===== src/rtl/serial_shift_right_pkg.sv =====
// Shared constants for the bit-serial right shifter: FSM encodings and fill modes.
package serial_shift_right_pkg;

    typedef enum logic [1:0] {
        IDLE  = 2'd0,
        SHIFT = 2'd1,
        DONE  = 2'd2
    } state_t;

    localparam logic SHIFT_LOGICAL = 1'b0;
    localparam logic SHIFT_ARITH   = 1'b1;

endpackage


===== src/rtl/serial_shift_right.sv =====
// Bit-serial right shifter: one bit per clock, logical or arithmetic fill,
// fixed latency of shamt+1 cycles from acceptance to the done pulse.
module serial_shift_right
    import serial_shift_right_pkg::*;
#(
    parameter int WIDTH = 32,
    parameter int SHW   = 5
) (
    input  logic             clk,
    input  logic             reset,
    input  logic             start,
    input  logic [WIDTH-1:0] data_in,
    input  logic [SHW-1:0]   shamt,
    input  logic             arith,
    output logic [WIDTH-1:0] result,
    output logic             busy,
    output logic             done
);

    state_t           state;
    logic [WIDTH-1:0] sreg;
    logic [SHW-1:0]   cnt;
    logic             mode;
    logic             fill;

    // Arithmetic mode replicates the current MSB; logical mode shifts in zero.
    assign fill   = (mode == SHIFT_ARITH) ? sreg[WIDTH-1] : 1'b0;
    assign result = sreg;

    always_ff @(posedge clk or posedge reset) begin
        if (reset) begin
            state <= IDLE;
            sreg  <= '0;
            cnt   <= '0;
            mode  <= SHIFT_LOGICAL;
            busy  <= 1'b0;
            done  <= 1'b0;
        end else begin
            case (state)
                IDLE: begin
                    done <= 1'b0;
                    if (start) begin
                        sreg <= data_in;
                        cnt  <= shamt;
                        mode <= arith;
                        busy <= 1'b1;
                        if (shamt != '0) begin
                            state <= SHIFT;
                        end else begin
                            state <= DONE;
                            done  <= 1'b1;
                        end
                    end
                end
                SHIFT: begin
                    sreg <= {fill, sreg[WIDTH-1:1]};
                    cnt  <= cnt - SHW'(1);
                    if (cnt == SHW'(1)) begin
                        state <= DONE;
                        done  <= 1'b1;
                    end
                end
                DONE: begin
                    state <= IDLE;
                    busy  <= 1'b0;
                    done  <= 1'b0;
                end
                default: begin
                    state <= IDLE;
                    busy  <= 1'b0;
                    done  <= 1'b0;
                end
            endcase
        end
    end

endmodule


===== config.mk =====
export PLATFORM = asap7
export DESIGN_NAME = serial_shift_right
export DESIGN_NICKNAME = d
export VERILOG_FILES = /design/src/rtl/serial_shift_right_pkg.sv /design/src/rtl/serial_shift_right.sv
export SDC_FILE = /design/constraint.sdc
export NUM_CORES = 1
export LEC_CHECK = 0
export BUFFER_PORTS_ARGS = -buffer_cell BUFx2_ASAP7_75t_R
export CORE_AREA = 1 1 9.2 9.4
export CORNER = WC
export DETAILED_ROUTE_END_ITERATION = 8
export DIE_AREA = 0 0 10.2 10.4
export GPL_TIMING_DRIVEN = 0
export HOLD_SLACK_MARGIN = 12.0
export PLACE_DENSITY_LB_ADDON = 0.25
export SLEW_MARGIN = 20
export SYNTH_ARGS = -nofsm -noshare
export SYNTH_HDL_FRONTEND = slang
export SYNTH_SLANG_ARGS = --single-unit
export TNS_END_PERCENT = 30

===== constraint.sdc =====
# times in ps, capacitances in fF
create_clock -name clk -period 480 [get_ports clk]
set_clock_uncertainty 15 [all_clocks]
set_input_delay 24 -clock clk [delete_from_list [all_inputs] [get_ports clk]]
set_output_delay 24 -clock clk [all_outputs]
set_load 5 [all_outputs]

Word-level counts from Yosys, hierarchy flattened
Cells that the tools add are included.

Output and inout bits: 34. Flip-flop bits (word level): 42. Input bits: 41.

Bitwise gates (word level): 1. Eq/ne operators: 5. Mux-type cells: 15. Reductions and logical operators: 8. Add/subtract/negate cells: 1.

Operators by type and width (count): 32-bit case mux with 2 select lines (1); 32-bit two-way mux (1); 5-bit case mux with 2 select lines (1); 2-bit AND reduction (4); 2-bit two-way mux (3); 2-bit inequality test, second input constant (3); 5-bit by 1-bit == test with 1-bit output, second input constant (1); 1-bit two-way mux (5); 5-bit two-way mux (1); 5-bit nonzero test (1); 5-bit by 1-bit subtractor with 5-bit output, second input constant (1); 1-bit case mux with 2 select lines (2); 2-bit case mux with 2 select lines (1); 3-bit AND reduction (1); 2-bit by 1-bit == test with 1-bit output, second input constant (1); 2-bit zero test (1); 2-bit nonzero test (1); 1-bit NOT (1).

Logic depth before layout (Yosys ltp)
Gate-level depths: netlist of the first run.

Word-level depth: 4. Gate-level depth with buffers: 7. Depth with buffers taken out: 4.

Worst setup path before layout of the first run
OpenSTA, ideal clock, no wires.

Path type: register to register. Start point: register state[0]. End point: register sreg[10], in the netlist result[10]. Stages on the path, launching flop included: 7. Slack: 102.1 ps. Required time: 427.2 ps. Library setup time: 37.8 ps. Data arrival time: 325.1 ps. Buffers on the path: 2. Cell sequence: DFFASRHQNx1 INVx2 AND2x2 BUFx3 BUFx3 OA211x2 AOI21x1.

Cells in the longest elaborated chain, start to end: 3. Elaborated cells between the ends (all ways): 6.

RTL lines: from (decl) (line serial_shift_right.sv:20) `state_t state;`; from (signal assigned) (line serial_shift_right.sv:32) `state <= IDLE;`; from (signal assigned) (line serial_shift_right.sv:48) `state <= SHIFT;`; from (signal assigned) (line serial_shift_right.sv:50) `state <= DONE;`; 2-bit by 1-bit == test with 1-bit output or 2-bit zero test (tied branches) (line serial_shift_right.sv:39) `case (state)`; 2-bit nonzero test (no line) or 2-bit inequality test (tied branches); 2-bit AND reduction (no line); to (signal assigned) (line serial_shift_right.sv:43) `sreg <= data_in;`; to (signal assigned) (line serial_shift_right.sv:56) `sreg <= {fill, sreg[WIDTH-1:1]};`; to (decl) (line serial_shift_right.sv:21) `logic [WIDTH-1:0] sreg;`.

Several ways; a longest one is shown, not always the timed one. A chain may end at the register's enable or synchronous reset.

Worst setup path in the final report of the first run
Start point: register state[0]. End point: register sreg[26], in the netlist result[26].

The elaborated chain is that of the path after synthesis.

==> impl_metrics.tcl, run 1 <==
set metrics [dict create \
    drt-total-wl_um 859 \
    grt_max_degree 25 \
    core_area_um2 66.0 \
    hold_class "input pin to flop" \
    timing.setup.tns_ps 0 \
    internal_power_uw 361 \
    syn_to_final_growth_pct 46.7 \
    synth_area_per_cell_um2 0.129 \
    syn_inst 273 \
    worstSetupStartpointType "flop" \
    cts.path.max_buffers 2 \
    gp_congestion 0.540 \
    tightest_slew_ps 127 \
    drv_slew 0 \
    crit_fanout 10 \
    drt_pass1_iterations 4 \
    synth.yosys.seq_area_share_pct 45.1 \
    cts-root-buf "BUFx2" \
    nNetsFinal 527 \
    netSwitchingFraction_pct 43.8 \
    power_density_nw_per_um2 12400 \
    grt_usage_pct 10.0 \
    synth_cell_types 25 \
    final_util_pct 78.4 \
    clk_pin_slew_ps 63 \
    drt_iter0_markers 79 \
    setup_violations 0 \
    synthesis.area_um2 35.3 \
    cts_setup_buffers 0 \
    grt_pass1_vias 3090 \
    min_period_ps 448 \
    p_sw_uw 281 \
    required_ps 520 \
    antenna_left 0 \
    die-height_um 10.4 \
    p_leak_nw 475 \
    fin_crit_sh_pct 93.4 \
    wl_per_cell_um 1.57 \
    rsz0062_at_grt "false" \
    hold_viol_final 0 \
    worstSkewPairLatency_ps 83 \
    ys_warn_count 1 \
    critPathKind "flop to flop" \
    vias_per_cell 6.02 \
    start_util_pct 53.4 \
    drc 0 \
    max_slew_margin_pct 60.4 \
    maxCapViolations 0 \
    grt_pass1_wl_mm 1.38 \
    numClockSinks 42 \
    port_buffers 74 \
    die_x_um 10.2 \
    layout-drive-gt1-share_pct 49.5 \
    irDropWorstVdd_uv 3270 \
    ios 75 \
    cts_buffers 5 \
    hpwl_um 561 \
    synth_seq_cells 42 \
    rows 30 \
    dr_total_vias 3291 \
    cp.arrival_ps 488 \
    pwr-share-clk_pct 6.7 \
    gr-total-overflow 0 \
    die-area_um2 106 \
    combPwrFrac_pct 63.5 \
    htreeDepth 2 \
    cts_tree "done" \
    cp-end-kind "flop" \
    seqPwrFrac_pct 29.8 \
    status "complete, no violations" \
    antenna_cells 0 \
    fmax_mhz 2230 \
]
[cells in the final DEF (no fill, tap or decap)]
| cell | n |
|---|---|
| BUFx8 | 1 |
| OAI21x1 | 1 |
| OR5x1 | 1 |
| AOI21x1 | 31 |
| AO33x2 | 1 |
| TIEHIx1 | 42 |
| BUFx2 | 185 |
| AND2x2 | 4 |
| INVx2 | 1 |
| AND4x1 | 1 |
| AO22x1 | 2 |
| BUFx12f | 1 |
| OA21x2 | 6 |
| AND3x1 | 1 |
| NAND2x1 | 8 |
| BUFx6f | 3 |
| OR3x1 | 32 |
| NAND3x1 | 1 |
| DFFASRHQNx1 | 42 |
| OAI22x1 | 2 |
| AO21x1 | 8 |
| AO32x1 | 2 |
| OA211x2 | 32 |
| BUFx3 | 3 |
| AOI22x1 | 1 |
| INVx1 | 71 |
| INVx3 | 4 |
[routing by layer]
metal / vias up / global-route usage, % / routed length (µm)
M1: 1274 / - / -
M6: 0 / 0 / 0
M7: - / 0 / 0
M3: 237 / 21.3 / 451
M2: 1735 / 20.8 / 278
M4: 45 / 3.07 / 90
M5: 0 / 3.57 / 39
[critical path, cell delays in order, from the launching register on]
cell and delay [ps]:
DFFASRHQNx1 134, INVx2 39, AND2x2 44, BUFx3 40, BUFx3 44, OA211x2 52, BUFx2 32, AOI21x1 17
[Yosys cell counts]
cell	number	area share (%)
AND2x2	4	0.99
AND3x1	1	0.25
AND4x1	1	0.29
AO21x1	8	2.0
AO22x1	2	0.74
AO32x1	2	0.66
AO33x2	1	0.41
AOI21x1	31	10
AOI22x1	1	0.41
BUFx2	16	3.3
BUFx3	3	0.74
BUFx6f	3	1.2
DFFASRHQNx1	42	45
INVx1	72	8.9
INVx2	1	0.17
INVx3	1	0.21
NAND2x1	8	2.0
NAND3x1	1	0.45
OA211x2	32	11
OA21x2	6	1.7
OAI21x1	1	0.33
OAI22x1	2	0.83
OR3x1	32	7.9
OR5x1	1	0.33
TIEHIx1	1	0.12
[power by group through the flow]
stage | Clock (mW) | Sequential [mW] | Combinational (mW)
4_1_cts | 0.0427 | 0.191 | 0.405
2_1_floorplan | 0 | 0.187 | 0.316
3_3_place_gp | 0 | 0.193 | 0.377
6_report | 0.0427 | 0.191 | 0.408
3_5_place_dp | 0 | 0.193 | 0.382
5_1_grt | 0.0446 | 0.194 | 0.425
[kinds of logic after synthesis]
| logic type | Yosys count | share of synthesized area (%) |
|---|---|---|
| flip-flops | 42 | 45.1 |
| AND/OR/NAND/NOR | 48 | 12.2 |
| other | 1 | 0.124 |
| AO/OA/AOI/OAI | 86 | 27.9 |
| buffers and inverters | 96 | 14.6 |
[state kept, by name, summed over array words and instances (netlist names)]
name	count
done	1
state	2
busy	1
cnt	5
mode	1
result	32
[stage by stage]
stage	worst slack (ps)	cell area [µm²]	std cells	hold slack (ps)	power (mW)
finish	31.8	51.8	547	23.0	0.642
global route	21.9	51.8	547	20.8	0.664
CTS	33.5	51.7	546	12.5	0.639
detailed placement	67.5	44.5	449	39.8	0.576
global placement	72.9	44.2	448	49.4	0.570
floorplan	102	37.1	314	16.9	0.503
[repair_timing]
action | in CTS | in global routing
hold endpoints to repair | 82 | 1
gates resized for setup | 0 | 0
hold buffers | 89 | 1
[final timing paths]
kind                            start          to  slack, ps  cells past startpoint
max                          state[0]  result[26]         32                      7
min                        data_in[5]   result[5]         23                      6
max reg2reg                  state[0]  result[26]         32                      7
min reg2reg                 result[0]   result[0]         68                      1
max in group asynchronous       reset  result[29]        348                      6
min in group asynchronous       reset      cnt[4]         30                      6
[final cells by class]
class                      instances  area, µm²
buffer                            22       1.87
clock buffer                       6      0.539
clock inverter                     2      0.146
fill                             342       14.3
inverter                          74       3.31
multi-input combinational        134       14.2
sequential                        42       15.9
tap                               60       1.75
tie                               42       1.84
timing repair buffer             165       12.2
(Power assumes the default switching activity.)
==> inputs of run 2 (changes only) <==
--- a/config.mk
+++ b/config.mk
@@ -6,10 +6,12 @@
 export NUM_CORES = 1
 export LEC_CHECK = 0
 export BUFFER_PORTS_ARGS = -buffer_cell BUFx2_ASAP7_75t_R
-export CORE_AREA = 1 1 9.2 9.4
+export CELL_PAD_IN_SITES_DETAIL_PLACEMENT = 0
+export CELL_PAD_IN_SITES_GLOBAL_PLACEMENT = 1
+export CORE_AREA = 1 1 10.4 10.6
 export CORNER = WC
 export DETAILED_ROUTE_END_ITERATION = 8
-export DIE_AREA = 0 0 10.2 10.4
+export DIE_AREA = 0 0 11.4 11.6
 export GPL_TIMING_DRIVEN = 0
 export HOLD_SLACK_MARGIN = 12.0
 export PLACE_DENSITY_LB_ADDON = 0.25
==> impl_metrics.tcl, run 2 (synthesis results as in run 1) <==
set metrics [dict create \
    grt_usage_pct 7.81 \
    postCtsHoldBufs 89 \
    drv_slew 0 \
    drc 0 \
    die_x_um 11.4 \
    cts-root-buf "BUFx2" \
    gp_congestion 0.519 \
    netSwitchingFraction_pct 42.9 \
    dp.cells 460 \
    p_leak_nw 483 \
    gr-total-overflow 0 \
    required_ps 520 \
    slowest_stage "DFFASRHQNx1" \
    hold_depth 6 \
    die-height_um 11.6 \
    internal_power_uw 368 \
    rows 35 \
    fillCellCount 523 \
    fin_crit_sh_pct 92.8 \
    vias_per_cell 5.74 \
    cts_setup_buffers 0 \
    syn_to_final_growth_pct 48.4 \
    antenna_cells 0 \
    regArea_um2 15.9 \
    maxCapViolations 0 \
    hold_class "input pin to flop" \
    numClockSinks 42 \
    reg2reg_depth 7 \
    worstSkewPairLatency_ps 83 \
    crit_chain "INVx2, AND2x2, BUFx3, BUFx3, OA211x2, BUFx2, AOI21x1" \
    final_cell_count_no_fill 558 \
    cpPeakStageDelay_ps 133 \
    worstSetupStartpointType "flop" \
    drt-total-wl_um 814 \
    final_cell_mix "185 x BUFx2, 71 x INVx1, 42 x DFFASRHQNx1, 42 x TIEHIx1" \
    power_density_nw_per_um2 12300 \
    seqPwrFrac_pct 29.5 \
    final_common_cell "BUFx2" \
    min_period_ps 445 \
    rsz0062_at_grt "false" \
    grt_pass1_wl_mm 1.40 \
    irDropWorstVdd_uv 3760 \
    core_area_um2 88.3 \
    timing.setup.tns_ps 0 \
    reg2reg_slack_ps 35 \
    cp-end-kind "flop" \
    place_area_um2 45.0 \
    cp.arrival_ps 485 \
    hold_viol_final 0 \
    hpwl_um 590 \
    pwr-share-clk_pct 7.7 \
    crit_family "buffers and inverters" \
    die-area_um2 132 \
    cp.buffers_inverters 4 \
    p_sw_uw 277 \
    postCtsResizedCells 0 \
    startpoint "state[0]" \
    wl_per_cell_um 1.46 \
    hold_start "data_in[5]" \
    drt_iter0_markers 61 \
    antenna_left 0 \
    max_slew_margin_pct 69.6 \
    nNetsFinal 528 \
    drt_pass1_iterations 6 \
    largest_reg_flops 32 \
    ios 75 \
    pre_cts_slack_ps 64.4 \
    port_buffers 74 \
    fmax_mhz 2250 \
    hold_ws_ps 22.6 \
    r2r_end "result[26]" \
    cts_buffers 5 \
    grt_max_degree 21 \
    crit_fanout 10 \
    crit_path_frequent_cell "BUFx3" \
    status "complete, no violations" \
    multi_input_area_um2 14.2 \
    combPwrFrac_pct 62.8 \
    htreeDepth 2 \
    dr_total_vias 3204 \
    final_util_pct 59.3 \
    r2r_start "state[0]" \
    fin_area_um2 52.4 \
    hold_path_end "result[5]" \
    critPathKind "flop to flop" \
    layout-drive-gt1-share_pct 49.6 \
    finalPower_uw 646 \
    clk_pin_slew_ps 64 \
    setup_violations 0 \
    tightest_slew_ps 97.3 \
    cts.path.max_buffers 2 \
    grt_pass1_vias 3154 \
    setup_ws_ps 34.8 \
    start_util_pct 40.0 \
    cts_tree "done" \
]
-- run 2: cell count changes in the layout (fill, tap and decap cells not counted), sizes merged --
cell  change
BUF       +2
INV       -1
-- run 2: cell type report --
cell class                 instances  area share [%]
inverter                          74            6.32
sequential                        42            30.4
tie                               42            3.51
buffer                            22            3.56
clock buffer                       7            1.48
clock inverter                     1           0.139
tap                               70            3.90
multi-input combinational        134            27.1
timing repair buffer             166            23.6
-- run 2: power groups by stage --
stage	logic, mW	clock network, mW	registers (mW)
5_1_grt	0.426	0.0534	0.194
4_1_cts	0.406	0.0513	0.191
6_report	0.405	0.0500	0.190
3_3_place_gp	0.380	0	0.193
2_1_floorplan	0.316	0	0.187
3_5_place_dp	0.384	0	0.193
-- run 2: worst max path at each step --
stage,slack [ps],cells past startpoint,endpoint
6_report,35,7,result[26]
5_1_grt,18,7,result[26]
4_1_cts,31,7,result[26]
3_5_place_dp,64,6,result[21]
3_3_place_gp,68,6,result[21]
2_1_floorplan,102,6,result[10]
-- run 2: per-layer routing --
metal / global-route usage, % / routed length (µm) / up-vias
M7: 0 / 0 / -
M4: 2.42 / 74 / 42
M6: 0 / 0 / 0
M5: 2.37 / 38 / 0
M2: 17.8 / 302 / 1707
M3: 15.6 / 399 / 179
M1: - / - / 1276
-- run 2: worst register-to-register path: stages (launching register included) --
cell	delay, ps
DFFASRHQNx1	133
INVx2	39
AND2x2	44
BUFx3	41
BUFx3	45
OA211x2	53
BUFx2	32
AOI21x1	17
==> inputs of run 3 (changes only) <==
--- a/config.mk
+++ b/config.mk
@@ -6,7 +6,7 @@
 export NUM_CORES = 1
 export LEC_CHECK = 0
 export BUFFER_PORTS_ARGS = -buffer_cell BUFx2_ASAP7_75t_R
-export CELL_PAD_IN_SITES_DETAIL_PLACEMENT = 0
+export CELL_PAD_IN_SITES_DETAIL_PLACEMENT = 1
 export CELL_PAD_IN_SITES_GLOBAL_PLACEMENT = 1
 export CORE_AREA = 1 1 10.4 10.6
 export CORNER = WC
==> impl_metrics.tcl, run 3 (synthesis results as in run 1) <==
set metrics [dict create \
    cts_setup_buffers 0 \
    die-area_um2 132 \
    required_ps 521 \
    reg2reg_depth 7 \
    finalPower_uw 652 \
    power_density_nw_per_um2 12500 \
    hold_class "input pin to flop" \
    r2r_start "state[0]" \
    die-height_um 11.6 \
    nNetsFinal 528 \
    critPathKind "flop to flop" \
    regArea_um2 15.9 \
    setup_violations 0 \
    grt_pass1_wl_mm 1.59 \
    grt_max_degree 21 \
    min_period_ps 449 \
    grt_usage_pct 9.11 \
    irDropWorstVdd_uv 3040 \
    layout-drive-gt1-share_pct 49.6 \
    fin_crit_sh_pct 93.5 \
    wl_per_cell_um 1.71 \
    maxCapViolations 0 \
    pre_cts_slack_ps 67.8 \
    largest_reg_flops 32 \
    cts-root-buf "BUFx2" \
    final_common_cell "BUFx2" \
    ios 75 \
    tightest_slew_ps 97.2 \
    cts_buffers 5 \
    hold_ws_ps 21.2 \
    fillCellCount 750 \
    clk_pin_slew_ps 66 \
    max_slew_margin_pct 69.6 \
    reg2reg_slack_ps 31 \
    numClockSinks 42 \
    hold_path_end "result[3]" \
    rsz0062_at_grt "false" \
    die_x_um 11.4 \
    timing.setup.tns_ps 0 \
    multi_input_area_um2 14.2 \
    hold_viol_final 0 \
    gr-total-overflow 0 \
    gp_congestion 0.519 \
    drv_slew 0 \
    setup_ws_ps 31.4 \
    drc 0 \
    r2r_end "result[26]" \
    grt_pass1_vias 3374 \
    cts.path.max_buffers 2 \
    drt-total-wl_um 956 \
    final_cell_mix "185 x BUFx2, 71 x INVx1, 42 x DFFASRHQNx1, 42 x TIEHIx1" \
    antenna_cells 0 \
    vias_per_cell 5.86 \
    core_area_um2 88.3 \
    hold_depth 6 \
    drt_pass1_iterations 4 \
    drt_iter0_markers 116 \
    dr_total_vias 3269 \
    fmax_mhz 2230 \
    p_leak_nw 482 \
    antenna_left 0 \
    final_cell_count_no_fill 558 \
    cp.arrival_ps 489 \
    cp-end-kind "flop" \
    port_buffers 74 \
    dp.cells 460 \
    crit_fanout 10 \
    status "complete, no violations" \
    rows 35 \
    hpwl_um 632 \
    htreeDepth 2 \
    hold_start "data_in[3]" \
    start_util_pct 40.0 \
    cts_tree "done" \
    worstSetupStartpointType "flop" \
    syn_to_final_growth_pct 48.4 \
    worstSkewPairLatency_ps 82 \
]
run 3: per-layer routing:
metal,routed length [µm],up-vias,GRT usage (%)
M1,-,1276,-
M7,0,-,0
M2,344,1782,19.0
M3,504,164,20.3
M4,61,47,2.16
M5,46,0,2.68
M6,0,0,0
run 3: how the worst max path moves through the flow:
stage,slack (ps),to,depth (start not counted),startpoint
final,31,result[26],7,state[0]
after floorplan,102,result[10],6,state[0]
after global placement,68,result[21],6,state[0]
after global routing,14,result[26],7,state[0]
after CTS,34,result[26],7,state[0]
after detailed placement,68,result[21],6,state[0]
run 3: worst max-delay path: stages, from the launching register on:
cell and delay (ps):
DFFASRHQNx1 133, INVx2 39, AND2x2 43, BUFx3 40
BUFx3 45, OA211x2 53, BUFx2 33, AOI21x1 18
run 3: power by group:
group	internal [mW]	total, mW	leakage (nW)	switching [mW]
clock	0.0228	0.0503	14.3	0.0275
sequential	0.148	0.191	104	0.0431
combinational	0.197	0.411	365	0.213
total	0.368	0.652	482	0.284
run 3: repair_timing:
| item | CTS | global route |
|---|---|---|
| gates resized for setup | 0 | 0 |
| hold endpoints to repair | 63 | 3 |
| setup endpoints to repair | 0 | 0 |
| hold buffers | 88 | 2 |
run 3: area by class of cell:
| class | instances | area share, % |
|---|---|---|
| clock inverters | 1 | 0.139 |
| repair buffers | 166 | 23.6 |
| flip-flops and latches | 42 | 30.4 |
| tie cells | 42 | 3.51 |
| inverters | 74 | 6.32 |
| multi-input cells | 134 | 27.1 |
| clock buffers | 7 | 1.48 |
| well taps | 70 | 3.90 |
| plain buffers | 22 | 3.56 |
run 3: through the flow:
step / cell area (µm²) / util, %
after floorplan: 37.1 / -
after global placement: 44.5 / 50.4
after detailed placement: 45.0 / 50.9
after CTS: 52.2 / 59.1
after global routing: 52.4 / 59.3
final: 52.4 / 59.3
